### config.mk
export PLATFORM = asap7
export DESIGN_NAME = kbd_mmio_reader
export DESIGN_NICKNAME = d
export VERILOG_FILES = /design/src/rtl/kbd_pkg.sv /design/src/rtl/kbd_fifo.sv /design/src/rtl/kbd_mmio_reader.sv
export SDC_FILE = /design/constraint.sdc
export NUM_CORES = 1
export LEC_CHECK = 0
export BUFFER_PORTS_ARGS = -buffer_cell BUFx4_ASAP7_75t_R
export CAP_MARGIN = 20
export CORE_ASPECT_RATIO = 1.75
export CORE_MARGIN = 1.2
export CORE_UTILIZATION = 40
export CORNER = BC
export DETAILED_ROUTE_END_ITERATION = 7
export SYNTH_ARGS = -nofsm -noshare
export SYNTH_HDL_FRONTEND = slang
export SYNTH_SLANG_ARGS = --single-unit
### constraint.sdc
# times in ps, capacitances in fF
create_clock -name clk -period 810 [get_ports clk]
set_input_delay 81 -clock clk [delete_from_list [all_inputs] [get_ports clk]]
set_output_delay 81 -clock clk [all_outputs]
set_load 2 [all_outputs]
### src/rtl/kbd_pkg.sv
// kbd_pkg: shared constants and types for the keyboard MMIO receiver.
//   - MMIO byte offsets (DATA, IRQ_EN, STATUS)
//   - STATUS register bit positions
//   - kbd_key_t: one keystroke word
package kbd_pkg;

  localparam logic [3:0] KBD_DATA_OFF   = 4'h0;
  localparam logic [3:0] KBD_IRQEN_OFF  = 4'h4;
  localparam logic [3:0] KBD_STATUS_OFF = 4'h8;

  localparam int EMPTY_BIT = 0;
  localparam int OVF_BIT   = 1;
  localparam int FULL_BIT  = 2;
  localparam int CNT_LSB   = 8;

  typedef logic [63:0] kbd_key_t;

endpackage

### src/rtl/kbd_fifo.sv
// kbd_fifo: synchronous FIFO with first-word-fall-through read port.
// Ports:
//   clk, reset (async, active low)
//   push/wdata : write request, dropped when full unless a pop frees a slot
//   pop        : advance head, ignored when empty
//   rdata      : current head entry (valid when !empty)
//   count/full/empty : occupancy status
module kbd_fifo #(
  parameter int DEPTH = 8,
  parameter int W     = 64,
  parameter int CNT_W = $clog2(DEPTH) + 1
) (
  input  logic             clk,
  input  logic             reset,
  input  logic             push,
  input  logic [W-1:0]     wdata,
  input  logic             pop,
  output logic [W-1:0]     rdata,
  output logic [CNT_W-1:0] count,
  output logic             full,
  output logic             empty
);

  localparam int AW = $clog2(DEPTH);

  logic [DEPTH-1:0][W-1:0] mem;
  logic [AW-1:0]           wr_ptr, rd_ptr;
  logic                    do_push, do_pop;

  assign empty   = (count == '0);
  assign full    = (count == CNT_W'(DEPTH));
  assign do_pop  = pop & ~empty;
  // A simultaneous pop frees the slot, so a push into a full FIFO still lands.
  assign do_push = push & (~full | do_pop);
  assign rdata   = mem[rd_ptr];

  always_ff @(posedge clk) begin
    if (do_push) mem[wr_ptr] <= wdata;
  end

  always_ff @(posedge clk or negedge reset) begin
    if (!reset) begin
      wr_ptr <= '0;
      rd_ptr <= '0;
      count  <= '0;
    end else begin
      if (do_push) wr_ptr <= wr_ptr + 1'b1;
      if (do_pop)  rd_ptr <= rd_ptr + 1'b1;
      if (do_push && !do_pop)      count <= count + 1'b1;
      else if (!do_push && do_pop) count <= count - 1'b1;
    end
  end

endmodule

### src/rtl/kbd_mmio_reader.sv
// kbd_mmio_reader: CPU-side receiver for the keystroke bus.
// Captures each new non-zero keystroke into a FIFO and exposes it over MMIO.
// Ports:
//   clk, reset (async, active low)
//   key_in             : current keystroke, 0 = no key held
//   rd_en/rd_addr      : MMIO load; rd_data/rd_valid returned one cycle later
//   wr_en/wr_addr/wr_data : MMIO store
//   irq                : only when KBD_IRQ_EN is defined
// Register map: 0x0 DATA (read pops), 0x4 IRQ_EN (KBD_IRQ_EN only), 0x8 STATUS
//   STATUS = {count @ [8+:CNT_W], full @2, overflow @1, empty @0};
//   writing bit1 of STATUS clears the sticky overflow flag.
// Optional macro: KBD_IRQ_EN adds the irq port and IRQ_EN register.
module kbd_mmio_reader
  import kbd_pkg::*;
#(
  parameter int DEPTH = 8,
  parameter int KEY_W = 64,
  parameter int CNT_W = $clog2(DEPTH) + 1
) (
  input  logic             clk,
  input  logic             reset,
  input  logic [KEY_W-1:0] key_in,
  input  logic             rd_en,
  input  logic [3:0]       rd_addr,
  output logic [63:0]      rd_data,
  output logic             rd_valid,
  input  logic             wr_en,
  input  logic [3:0]       wr_addr,
  input  logic [63:0]      wr_data
`ifdef KBD_IRQ_EN
  ,
  output logic             irq
`endif
);

  logic [KEY_W-1:0] key_q;
  logic             key_ev;
  logic             pop, ovf, ovf_set, ovf_clr;
  logic [KEY_W-1:0] head;
  logic [CNT_W-1:0] count;
  logic             full, empty;
  logic [63:0]      status;

  // New key: value changed and not idle, so a held key fires once.
  assign key_ev  = (key_in != key_q) && (key_in != '0);
  assign pop     = rd_en && (rd_addr == KBD_DATA_OFF) && !empty;
  assign ovf_set = key_ev && full && !pop;
  assign ovf_clr = wr_en && (wr_addr == KBD_STATUS_OFF) && wr_data[OVF_BIT];

  kbd_fifo #(.DEPTH(DEPTH), .W(KEY_W), .CNT_W(CNT_W)) u_fifo (
    .clk   (clk),
    .reset (reset),
    .push  (key_ev),
    .wdata (key_in),
    .pop   (pop),
    .rdata (head),
    .count (count),
    .full  (full),
    .empty (empty)
  );

  always_comb begin
    status                   = '0;
    status[EMPTY_BIT]        = empty;
    status[OVF_BIT]          = ovf;
    status[FULL_BIT]         = full;
    status[CNT_LSB +: CNT_W] = count;
  end

`ifdef KBD_IRQ_EN
  logic irq_en;
  logic unused_wr;
  assign unused_wr = ^wr_data[63:2];
`else
  logic unused_wr;
  assign unused_wr = ^{wr_data[63:2], wr_data[0]};
`endif

  always_ff @(posedge clk or negedge reset) begin
    if (!reset) begin
      key_q    <= '0;
      rd_data  <= '0;
      rd_valid <= 1'b0;
      ovf      <= 1'b0;
`ifdef KBD_IRQ_EN
      irq_en   <= 1'b0;
      irq      <= 1'b0;
`endif
    end else begin
      key_q    <= key_in;
      rd_valid <= rd_en;
      if (rd_en) begin
        case (rd_addr)
          KBD_DATA_OFF:   rd_data <= empty ? 64'd0 : 64'(head);
          KBD_STATUS_OFF: rd_data <= status;
`ifdef KBD_IRQ_EN
          KBD_IRQEN_OFF:  rd_data <= {63'd0, irq_en};
`endif
          default:        rd_data <= '0;
        endcase
      end
      // Set beats clear when both land in the same cycle.
      if (ovf_set)      ovf <= 1'b1;
      else if (ovf_clr) ovf <= 1'b0;
`ifdef KBD_IRQ_EN
      if (wr_en && (wr_addr == KBD_IRQEN_OFF)) irq_en <= wr_data[0];
      irq <= irq_en & ~empty;
`endif
    end
  end

endmodule

After elaboration in Yosys (flattened, before gate mapping). Index checks and enable logic that the tools add are counted.

Add/subtract/negate cells: 4. Multiplexer cells: 11. Bitwise gates (word level): 5. Reduce and logical (&&, ||, !) cells: 19. Equal/unequal tests: 4. $lt $le $gt $ge: 3.

Operator list (count): 512-bit bitwise mux (1); 64-bit binary-select mux with 3-bit select (1); 64-bit demux with 3-bit select (1); 64-bit two-way mux (3); 64-bit case mux with 2 select lines (1); 64-bit != test (1); 64-bit nonzero test (1); 4-bit == test, second input constant (3); 1-bit logical AND (10); 4-bit zero test (2); 3-bit by 4-bit less-than comparator with 1-bit output, second input constant (2); 4-bit two-way mux (2); 3-bit by 1-bit adder with 3-bit output, second input constant (2); 4-bit by 1-bit adder with 4-bit output, second input constant (1); 1-bit zero test (4); 2-bit nonzero test (2); 4-bit by 1-bit subtractor with 4-bit output, second input constant (1); 3-bit by 1-bit >= comparator with 1-bit output, second input constant (1); 1-bit bitwise AND (2); 1-bit two-way mux (2); 1-bit NOT (2); 1-bit bitwise OR (1).

Register bits after elaboration: 652. Output and inout port bits: 65. Logic and storage cells: 61. Input bits: 140.

Longest topological paths before layout. Gate-level depths: netlist of the first run.

Depth after elaboration: 10. Mapped depth: 14. Mapped depth without buffers: 12.

Modules after synthesis. A second synthesis of the first run with hierarchy kept.

Cells, all modules: 3299. Area total of the unflattened synthesis: 438.391 sq um.

By module, submodules not included: kbd_fifo (times used 1, sequential area each 153.090 sq um, cells an instance 2912, area each 361.249 sq um); kbd_mmio_reader (times used 1, sequential area each 49.280 sq um, cells an instance 387, area each 77.143 sq um).

Worst setup path after synthesis of the first run. OpenSTA, ideal clock, no wires.

Path type: input -> register. From: in key_in[33]. To: reg u_fifo.count[2]. Stages on the path: 14. Data required time: 795.3 ps. Path slack: 452.5 ps. Setup time: 14.7 ps. Arrival: 342.8 ps. Path buffers: 2. Cell sequence: BUFx2 XNOR2x2 OR4x1 OR5x1 OR4x1 OA21x2 BUFx3 AND3x1 INVx1 FAx1 INVx1 NOR2x1 AO22x1 XNOR2x2.

Cells in the longest elaborated chain, start to end: 6. Elaborated cells on any way between the ends: 9. Those cells by class: 1 x eq/ne; 1 x mux; 1 x bitwise; 6 x reduce/logical.

Ends and longest elaborated chain: start, declared (line kbd_mmio_reader.sv:22) `input logic [KEY_W-1:0] key_in,`; 64-bit != test or 64-bit nonzero test (tied branches) (line kbd_mmio_reader.sv:45) `assign key_ev = (key_in != key_q) && (key_in != '0);`; 1-bit logical AND * (line kbd_mmio_reader.sv:45); 1-bit bitwise AND * (line kbd_fifo.sv:34) `assign do_push = push & (~full | do_pop);`; 1-bit zero test (line kbd_fifo.sv:50) `else if (!do_push && do_pop) count <= count - 1'b1;`; 1-bit logical AND (line kbd_fifo.sv:50); 2-bit nonzero test (no line); end signal, assigned (line kbd_fifo.sv:49) `if (do_push && !do_pop) count <= count + 1'b1;`; end signal, assigned (line kbd_fifo.sv:50); end, declared (line kbd_fifo.sv:19) `output logic [CNT_W-1:0] count,`.

Every way passes the cells marked *; elsewhere a longest branch is shown, timed or not. A chain may end at the register's enable or synchronous reset.

Final worst setup path of the first run.
From: reg u_fifo.rd_ptr[0]. To: reg rd_data[38].

Cells in the longest elaborated chain, start to end: 4.

Ends and longest elaborated chain: start, declared (line kbd_fifo.sv:27) `logic [AW-1:0] wr_ptr, rd_ptr;`; start signal, assigned (line kbd_fifo.sv:48) `if (do_pop) rd_ptr <= rd_ptr + 1'b1;`; 64-bit binary-select mux with 3-bit select (line kbd_fifo.sv:35) `assign rdata = mem[rd_ptr];`; 64-bit two-way mux (not written as such) (line kbd_fifo.sv:35); 64-bit two-way mux (line kbd_mmio_reader.sv:94) `KBD_DATA_OFF: rd_data <= empty ? 64'd0 : 64'(head);`; 64-bit case mux with 2 select lines (line kbd_mmio_reader.sv:93) `case (rd_addr)`; end signal, assigned (line kbd_mmio_reader.sv:94); end signal, assigned (line kbd_mmio_reader.sv:95) `KBD_STATUS_OFF: rd_data <= status;`; end, declared (line kbd_mmio_reader.sv:25) `output logic [63:0] rd_data,`.

Every way passes these cells. The select of a mux whose other input is x is not followed.

==> results.tsv, run 1 <==
stage	metric	value	unit
clocking	Post-CTS Resized	0	
worst_setup_path	CP Data Arrival Time	542	ps
run	Max-Cap Viols	0	
final_layout	layout cell share with drive strength beyond 1	0.196	
placement	HPWL after DPL	5850	um
grt	largest net degree at the start of global routing	124	
clocking	CTS Sinks	652	
detailed_routing	1st-pass router iterations	4	
logic_synthesis	sequential area share after synthesis	0.472	
floorplan	core outline area	1060	um2
final_layout	antenna fix cells	0	
clocking	CTS tree	built	
worst_setup_path	WS Path Type	flip-flop to flip-flop	
clocking	Inserted Clock Buffers	31	
worst_setup_path	R2R depth	7	
sta	RSZ-0062 raised after global routing	no	
logic_synthesis	top cell type by total area after synthesis	DFFHQNx1	
grt	grt total ovfl	0	
detailed_routing	Vias/cell	7.75	
logic_synthesis	syn avg cell area	0.132	um2
sta	Worst Tran Pin Value	417	ps
floorplan	top-level I/O count	205	
final_layout	number of fill cells	5223	
logic_synthesis	post-synth cell types	32	
clocking	CTS clk-pin slew, worst paths	17	ps
clocking	# hold bufs at CTS	0	
placement	Final GP Congestion	0.548	
placement	Port Buf Inserts	141	
detailed_routing	post-route ant nets	0	
power_and_ir_drop	Power Density	13900	nW/um2
sta	Slew Viols, Final	117	
floorplan	FP Rows	159	
final_layout	area delta synth->final	6.08	%
clocking	CTS root buf	BUFx16f	
logic_synthesis	Yosys reg bits	652	
sta	clk_skew	9.63	ps
power_and_ir_drop	leak pwr	265	nW
worst_hold_path	Hold Crit Class	input pin to asynchronous set/reset pin	
clocking	Worst-Skew Late Latency	72	ps
detailed_routing	Vias	28100	
sta	Setup violations, final	0	
floorplan	Initial Util	0.405	
logic_synthesis	Synthesis Warnings	1	
status	status	finished, violations left	
worst_setup_path	Startpoint Class	flip-flop	
grt	vias in the first global route	24645	
clocking	Clock H-tree levels	1	
sta	Final Hold Viols	0	
worst_setup_path	Worst Path Max Fanout	106	
floorplan	die width	27.2	um
clocking	Setup Fix Bufs, Post-CTS	0	
grt	gr usage total	0.0939	
floorplan	die height	45.7	um
floorplan	Die Area	1240	um2
worst_setup_path	critical path capture point type	flip-flop	
sta	Fmax	2050	MHz
logic_synthesis	Yosys top cell area share	0.348	
power_and_ir_drop	post-route total power	0.00635	W
sta	TNS Setup	0	ps
detailed_routing	Routed Wire Length	10000	um
logic_synthesis	Post-synth ARST share	0.215	
worst_setup_path	CP required	865	ps
logic_synthesis	cell area after synthesis	429	um2
detailed_routing	wire per inst	2.76	um
final_layout	Nets	3426	
status	violated checks	slew limit	
clocking	clk buf depth	3	
detailed_routing	DRT iter0 DRCs	665	
sta	slew margin rel.	-0.302	
logic_synthesis	largest cells by area after synthesis	DFFHQNx1 (35%), DFFASRHQNx1 (12%), AO21x1 (11%)	
sta	fin crit period	487	ps
grt	global-route wire length before repair	14700	um
detailed_routing	DRC Markers	0	
sta	crit share post-route	0.602	
sta	Worst Hold Margin	14.4	ps
logic_synthesis	ys flop type	DFFHQNx1	
logic_synthesis	Post-Syn Instances	3243	
power_and_ir_drop	peak supply drop	3.70	mV
-- power by group --
group,switching [W],internal [W]
registers,0.000358,0.00212
logic,0.00136,0.00147
clock network,0.000433,0.000599
-- Yosys cell counts, types with 4 or more instances --
cell / instances
AO21x1: 528
DFFHQNx1: 512
NOR2x1: 392
INVx1: 330
NAND2x1: 260
OA211x2: 255
BUFx2: 203
DFFASRHQNx1: 140
OR3x1: 131
AND3x1: 123
BUFx3: 74
XNOR2x2: 70
AND4x1: 60
AO21x2: 42
BUFx6f: 22
OR4x1: 22
OR5x1: 16
OA21x2: 15
AND2x2: 11
BUFx4f: 9
OR2x2: 6
AO32x1: 4
-- critical path: stages (launching register included) --
cell	delay (ps)
DFFASRHQNx1	104
BUFx6f	42
BUFx6f	66
NAND2x1	26
OA211x2	23
OR3x1	13
AND4x1	24
AO21x1	13
-- final cells by class --
| cell class | count | area, um2 | area share |
|---|---|---|---|
| Clock buffer | 49 | 16.2 | 0.0355 |
| Clock inverter | 8 | 0.991 | 0.00218 |
| Inverter | 330 | 14.5 | 0.0318 |
| Multi-Input combinational cell | 1952 | 187 | 0.412 |
| Sequential cell | 652 | 202 | 0.445 |
| Tap cell | 318 | 9.27 | 0.0204 |
| Tie cell | 140 | 6.12 | 0.0135 |
| Timing Repair Buffer | 178 | 18.4 | 0.0404 |
-- cell usage in the layout (no fill, tap or decap), types with 70 or more instances in the layout --
| master | synthesis | layout |
|---|---|---|
| TIEHIx1 | 1 | 140 |
| AND3x1 | 123 | 123 |
| DFFASRHQNx1 | 140 | 140 |
| INVx1 | 330 | 327 |
| OA211x2 | 255 | 255 |
| OR3x1 | 131 | 131 |
| NOR2x1 | 392 | 390 |
| AO21x1 | 528 | 528 |
| XNOR2x2 | 70 | 70 |
| NAND2x1 | 260 | 260 |
| DFFHQNx1 | 512 | 512 |
| BUFx4 | 0 | 141 |
-- flip-flops by register name, summed over array words and instances (netlist names) --
signal,cells
u_fifo.mem,512
key_q,64
rd_data,64
u_fifo.count,4
u_fifo.rd_ptr,3
u_fifo.wr_ptr,3
ovf,1
rd_valid,1
-- layer usage --
metal	share of wire	up-vias	track usage	wire, um
M2	0.41	16130	0.226	4060
M4	0.076	82	0.0166	764
M1	-	10649	-	-
M7	0	-	0	0
M5	0.011	0	0.0103	113
M3	0.51	1239	0.201	5060
M6	0	0	0	0
-- per-stage QoR --
step / std cells / util / setup WS, ps / cell area, um2
3_3_place_gp: 3570 / 0.414 / 331 / 438
5_1_grt: 3627 / 0.430 / 349 / 455
4_1_cts: 3627 / 0.430 / 384 / 455
6_report: 3627 / 0.430 / 323 / 455
3_5_place_dp: 3570 / 0.414 / 330 / 438
2_1_floorplan: 3382 / - / 452 / 435
-- kinds of logic (layout without fill, tap and decap cells) --
family                   after synthesis  after routing  synth area share
buffers and inverters                638            565            0.0931
flip-flops                           652            652             0.472
XOR/XNOR                              70             70            0.0262
AO/OA/AOI/OAI                        852            852             0.194
other                                  1            140          0.000102
adder cells (fa/ha/maj)                1              1          0.000476
AND/OR/NAND/NOR                     1029           1029             0.215
-- final timing paths --
check | from | slack [ps] | end
hold / removal | reset | 14 | rd_data[35]
hold reg to reg | ovf | 38 | ovf
setup / recovery | u_fifo.rd_ptr[0] | 323 | rd_data[38]
max in group asynchronous | reset | 644 | key_q[53]
setup reg to reg | u_fifo.rd_ptr[0] | 323 | rd_data[38]
min in group clk | key_in[14] | 19 | key_q[14]
(Power assumes the default switching activity.)
==> run 2, diff against run 1 <==
clock period = 450 ps   (was 810 ps; I/O delays follow)
==> run 2 against run 1 <==
Net effect: power is 80% higher; the run now ends clean; sequential share of layout area is 1.3 points lower; via count up 2.1%; clock skew increased by 0.40 ps; cell area grew 3.0%; core utilization increased by 1.3 points; sequential power increased by 80%; largest cell class unchanged; critical endpoint is now u_fifo.mem[375].
==> results.tsv, run 2 (synthesized netlist as in run 1, its figures left out) <==
stage	metric	value	unit
sta	fin crit period	370	ps
final_layout	antenna fix cells	0	
detailed_routing	Routed Wire Length	10300	um
placement	HPWL after DPL	6150	um
floorplan	top-level I/O count	205	
clocking	Worst-Skew Late Latency	75	ps
worst_setup_path	CP Data Arrival Time	435	ps
detailed_routing	Vias	28679	
detailed_routing	DRC Markers	0	
worst_setup_path	critical path capture point type	flip-flop	
sta	clk_skew	10.0	ps
clocking	clk buf depth	3	
grt	vias in the first global route	25245	
detailed_routing	wire per inst	2.71	um
detailed_routing	DRT iter0 DRCs	758	
sta	Final Hold Viols	0	
detailed_routing	post-route ant nets	0	
worst_hold_path	Hold Crit Class	input pin to asynchronous set/reset pin	
final_layout	non-filler cells, final	3793	
power_and_ir_drop	Power Density	24300	nW/um2
sta	Setup violations, final	0	
final_layout	Util after Layout	0.442	
floorplan	die width	27.2	um
worst_setup_path	CP required	514	ps
detailed_routing	1st-pass router iterations	4	
placement	dpl cells	3604	
sta	RSZ-0062 raised after global routing	no	
clocking	CTS Sinks	652	
final_layout	area of the multi-input gates	187	um2
floorplan	die height	45.7	um
sta	TNS Setup	0	ps
floorplan	Initial Util	0.405	
clocking	Setup Fix Bufs, Post-CTS	0	
clocking	CTS clk-pin slew, worst paths	16	ps
grt	gr usage total	0.0966	
status	status	finished, final reports clean	
worst_setup_path	Startpoint Class	flip-flop	
sta	Fmax	2700	MHz
floorplan	Die Area	1240	um2
detailed_routing	Vias/cell	7.56	
clocking	CTS tree	built	
sta	Worst Tran Pin Value	232	ps
sta	Slew Viols, Final	0	
final_layout	max reg flops	512	
grt	grt total ovfl	0	
placement	Final GP Congestion	0.546	
worst_setup_path	WS Path Type	flip-flop to flip-flop	
clocking	CTS root buf	BUFx16f	
final_layout	layout cell share with drive strength beyond 1	0.234	
clocking	Clock H-tree levels	1	
placement	Port Buf Inserts	141	
floorplan	FP Rows	159	
run	Max-Cap Viols	0	
power_and_ir_drop	peak supply drop	7.59	mV
grt	global-route wire length before repair	15100	um
final_layout	number of fill cells	5342	
grt	largest net degree at the start of global routing	131	
final_layout	area delta synth->final	9.22	%
final_layout	Top reg by flops	u_fifo.mem	
floorplan	core outline area	1060	um2
sta	crit share post-route	0.823	
final_layout	biggest regs	u_fifo.mem (512), key_q (64), rd_data (64)	
worst_setup_path	Worst Path Max Fanout	51	
clocking	Inserted Clock Buffers	30	
final_layout	most frequent cells in the layout	AO21x1 (528), DFFHQNx1 (512), NOR2x1 (390)	
final_layout	Storage cell area	202	um2
sta	slew margin rel.	0.276	
final_layout	Nets	3592	
power_and_ir_drop	leak pwr	275	nW
final_layout	most common cell after layout, fill and taps aside	AO21x1	
## run 2: worst paths after layout
| check | startpoint | end | slack, ps | cells after the start |
|---|---|---|---|---|
| worst max-delay path | u_fifo.count[2] | u_fifo.mem[375] | 80 | 9 |
| worst min-delay path | reset | rd_data[44] | 10 | 3 |
| worst max register to register | u_fifo.count[2] | u_fifo.mem[375] | 80 | 9 |
| worst min register to register | ovf | ovf | 38 | 1 |
| max in group asynchronous | reset | key_q[4] | 319 | 4 |
| min in group clk | key_in[63] | u_fifo.mem[63] | 11 | 3 |
## run 2: through the flow
| step | hold slack (ps) | power, W | worst slack, ps | instance area, um2 |
|---|---|---|---|---|
| final | 9.77 | 0.0114 | 79.5 | 469 |
| after CTS | 0.0684 | 0.0114 | 84.3 | 468 |
| after global routing | 6.12 | 0.0118 | 77.1 | 469 |
| after global placement | 37.8 | 0.00956 | 68.6 | 442 |
| after floorplan | 28.1 | 0.00912 | 128 | 435 |
| after detailed placement | 38.3 | 0.00958 | 66.5 | 442 |
## run 2: final cells by class
class,instances,area share
multi-input cells,1952,0.400
clock buffers,44,0.0325
inverters,330,0.0309
flip-flops and latches,652,0.432
tie cells,140,0.0131
clock inverters,12,0.00240
repair buffers,345,0.0697
well taps,318,0.0198
## run 2: power breakdown
part,leakage (nW),switching (W),internal [W],total (W)
sequential,95.1,0.000634,0.00382,0.00446
clock,16.4,0.000786,0.00103,0.00181
combinational,163,0.00249,0.00264,0.00513
total,275,0.00391,0.00748,0.0114
## run 2: worst max-delay path, stage by stage, from the launching register on
cell and delay [ps]:
DFFASRHQNx1 54, AND4x1 29, OR3x1 45, NAND3x2 38, OA21x2 21, OA211x2 31, AND3x4 59, BUFx6f 31
NOR2x1 12, AO21x1 17
## run 2: timing repair
action                    in CTS  in global routing
resized for setup              0                  0
hold buffers                 132                  0
hold endpoints to repair     450                  0
## run 2: layer usage
metal | GRT usage | routed length (um) | vias up
M1 | - | - | 10981
M2 | 0.237 | 4140 | 16252
M3 | 0.205 | 5160 | 1361
M4 | 0.0151 | 857 | 85
M5 | 0.0108 | 111 | 0
M6 | 0 | 0 | 0
M7 | 0 | 0 | -
==> run 3, diff against run 2 <==
clock period = 340 ps   (was 450 ps; I/O delays follow)
==> run 3 against run 2 <==
Net effect: first-iteration DRC count down 10%; cell count grew 3.0%; clock power increased by 35%.
==> results.tsv, run 3 (synthesized netlist as in run 1, its figures left out) <==
stage	metric	value	unit
grt	grt total ovfl	0	
worst_setup_path	cell mode on critical path	OR4x1	
sta	clk_skew	10.1	ps
grt	vias in the first global route	26060	
sta	slew margin rel.	0.0725	
worst_setup_path	CP Data Arrival Time	385	ps
sta	Fmax	3070	MHz
detailed_routing	Vias	29780	
clocking	Clock H-tree levels	1	
detailed_routing	DRT iter0 DRCs	681	
floorplan	core outline area	1060	um2
final_layout	layout cell share with drive strength beyond 1	0.258	
placement	Port Buf Inserts	141	
floorplan	FP Rows	159	
worst_hold_path	Hold Crit Class	input pin to flip-flop	
detailed_routing	wire per inst	2.75	um
final_layout	most frequent cells in the layout	AO21x1 (528), DFFHQNx1 (512), NOR2x1 (390)	
clocking	Worst-Skew Late Latency	73	ps
detailed_routing	DRC Markers	0	
grt	global-route wire length before repair	15600	um
final_layout	number of fill cells	5442	
run	Max-Cap Viols	0	
status	status	finished, final reports clean	
clocking	CTS tree	built	
worst_setup_path	CP max stage cell	DFFASRHQNx1	
worst_setup_path	CP required	399	ps
power_and_ir_drop	peak supply drop	10.2	mV
sta	Worst Hold Margin	7.66	ps
placement	Final GP Congestion	0.565	
final_layout	Nets	3704	
final_layout	antenna fix cells	0	
worst_setup_path	Startpoint Class	flip-flop	
final_layout	Top reg by flops	u_fifo.mem	
sta	Slew Viols, Final	0	
sta	Setup violations, final	0	
floorplan	top-level I/O count	205	
worst_setup_path	critical path's largest stage delay	42	ps
clocking	Inserted Clock Buffers	31	
worst_setup_path	critical path capture point type	flip-flop	
sta	Worst Tran Pin Value	297	ps
worst_setup_path	CP Buf/Inv Count	1	
clocking	CTS clk-pin slew, worst paths	15	ps
sta	fin crit period	326	ps
final_layout	area delta synth->final	12.0	%
power_and_ir_drop	leak pwr	285	nW
worst_setup_path	cells along the critical path	XNOR2x2, OR4x1, OR5x1, OR4x1, OA21x2, AND5x2, BUFx24, NOR2x1, AO21x1	
detailed_routing	Vias/cell	7.63	
clocking	clk buf depth	3	
sta	crit share post-route	0.959	
floorplan	die width	27.2	um
placement	HPWL after DPL	6630	um
floorplan	Die Area	1240	um2
floorplan	die height	45.7	um
sta	RSZ-0062 raised after global routing	no	
grt	gr usage total	0.101	
clocking	CTS root buf	BUFx16f	
detailed_routing	post-route ant nets	0	
clocking	Post-CTS Resized	0	
worst_setup_path	WS Path Type	flip-flop to flip-flop	
worst_setup_path	Worst Path Max Fanout	54	
power_and_ir_drop	Power Density	31900	nW/um2
worst_setup_path	Top delay family on crit path	simple AND/OR/NAND/NOR gates	
detailed_routing	Routed Wire Length	10700	um
final_layout	biggest regs	u_fifo.mem (512), key_q (64), rd_data (64)	
detailed_routing	1st-pass router iterations	7	
clocking	CTS Sinks	652	
floorplan	Initial Util	0.405	
sta	Final Hold Viols	0	
final_layout	max reg flops	512	
grt	largest net degree at the start of global routing	131	
final_layout	most common cell after layout, fill and taps aside	AO21x1	
sta	TNS Setup	0	ps
## run 3: power by group
group	leakage (nW)	switching (W)	internal, W	total, W
Sequential	95.1	0.000829	0.00506	0.00589
Combinational	173	0.00338	0.00362	0.00700
Clock	16.9	0.00104	0.00140	0.00244
## run 3: final timing paths
path | startpoint | endpoint | slack [ps] | cells after the start
hold reg to reg | ovf | ovf | 39 | 1
min in group asynchronous | reset | rd_data[34] | 13 | 4
setup reg to reg | key_q[35] | u_fifo.mem[5] | 14 | 9
setup / recovery | key_q[35] | u_fifo.mem[5] | 14 | 9
hold / removal | key_in[29] | u_fifo.mem[221] | 8 | 4
max in group asynchronous | reset | rd_data[2] | 219 | 5
## run 3: stage by stage
stage | total power (W) | utilization | std cells | area [um2] | worst slack [ps]
finish | 0.0153 | 0.454 | 3905 | 481 | 14.0
global route | 0.0158 | 0.454 | 3905 | 481 | 11.0
CTS | 0.0153 | 0.453 | 3904 | 480 | 26.0
detailed placement | 0.0129 | 0.426 | 3684 | 451 | 14.0
global placement | 0.0128 | 0.426 | 3684 | 451 | 14.3
floorplan | 0.0121 | - | 3382 | 435 | 29.5
## run 3: tightest hold or removal path: stages
cell and delay [ps]:
BUFx2 11, BUFx4 21, AND3x1 13, AO21x1 12
## run 3: per-layer routing
layer,track usage,wire length (um)
M7,0,0
M6,0,0
M5,0.0119,139
M4,0.0160,887
M3,0.218,5420
M2,0.242,4270
## run 3: area by class of cell
class                           count  area [um2]  share of cell area
Inverter                          330        14.5              0.0301
Timing Repair Buffer              456        43.6              0.0907
Clock inverter                     13        1.56             0.00325
Sequential cell                   652         202               0.421
Multi-Input combinational cell   1952         187               0.390
Clock buffer                       44        15.7              0.0326
Tap cell                          318        9.27              0.0193
Tie cell                          140        6.12              0.0127
## run 3: repair_timing
action,4_1_cts,5_1_grt
hold buffers,163,0
setup buffers,0,0
hold endpoints to repair,457,0
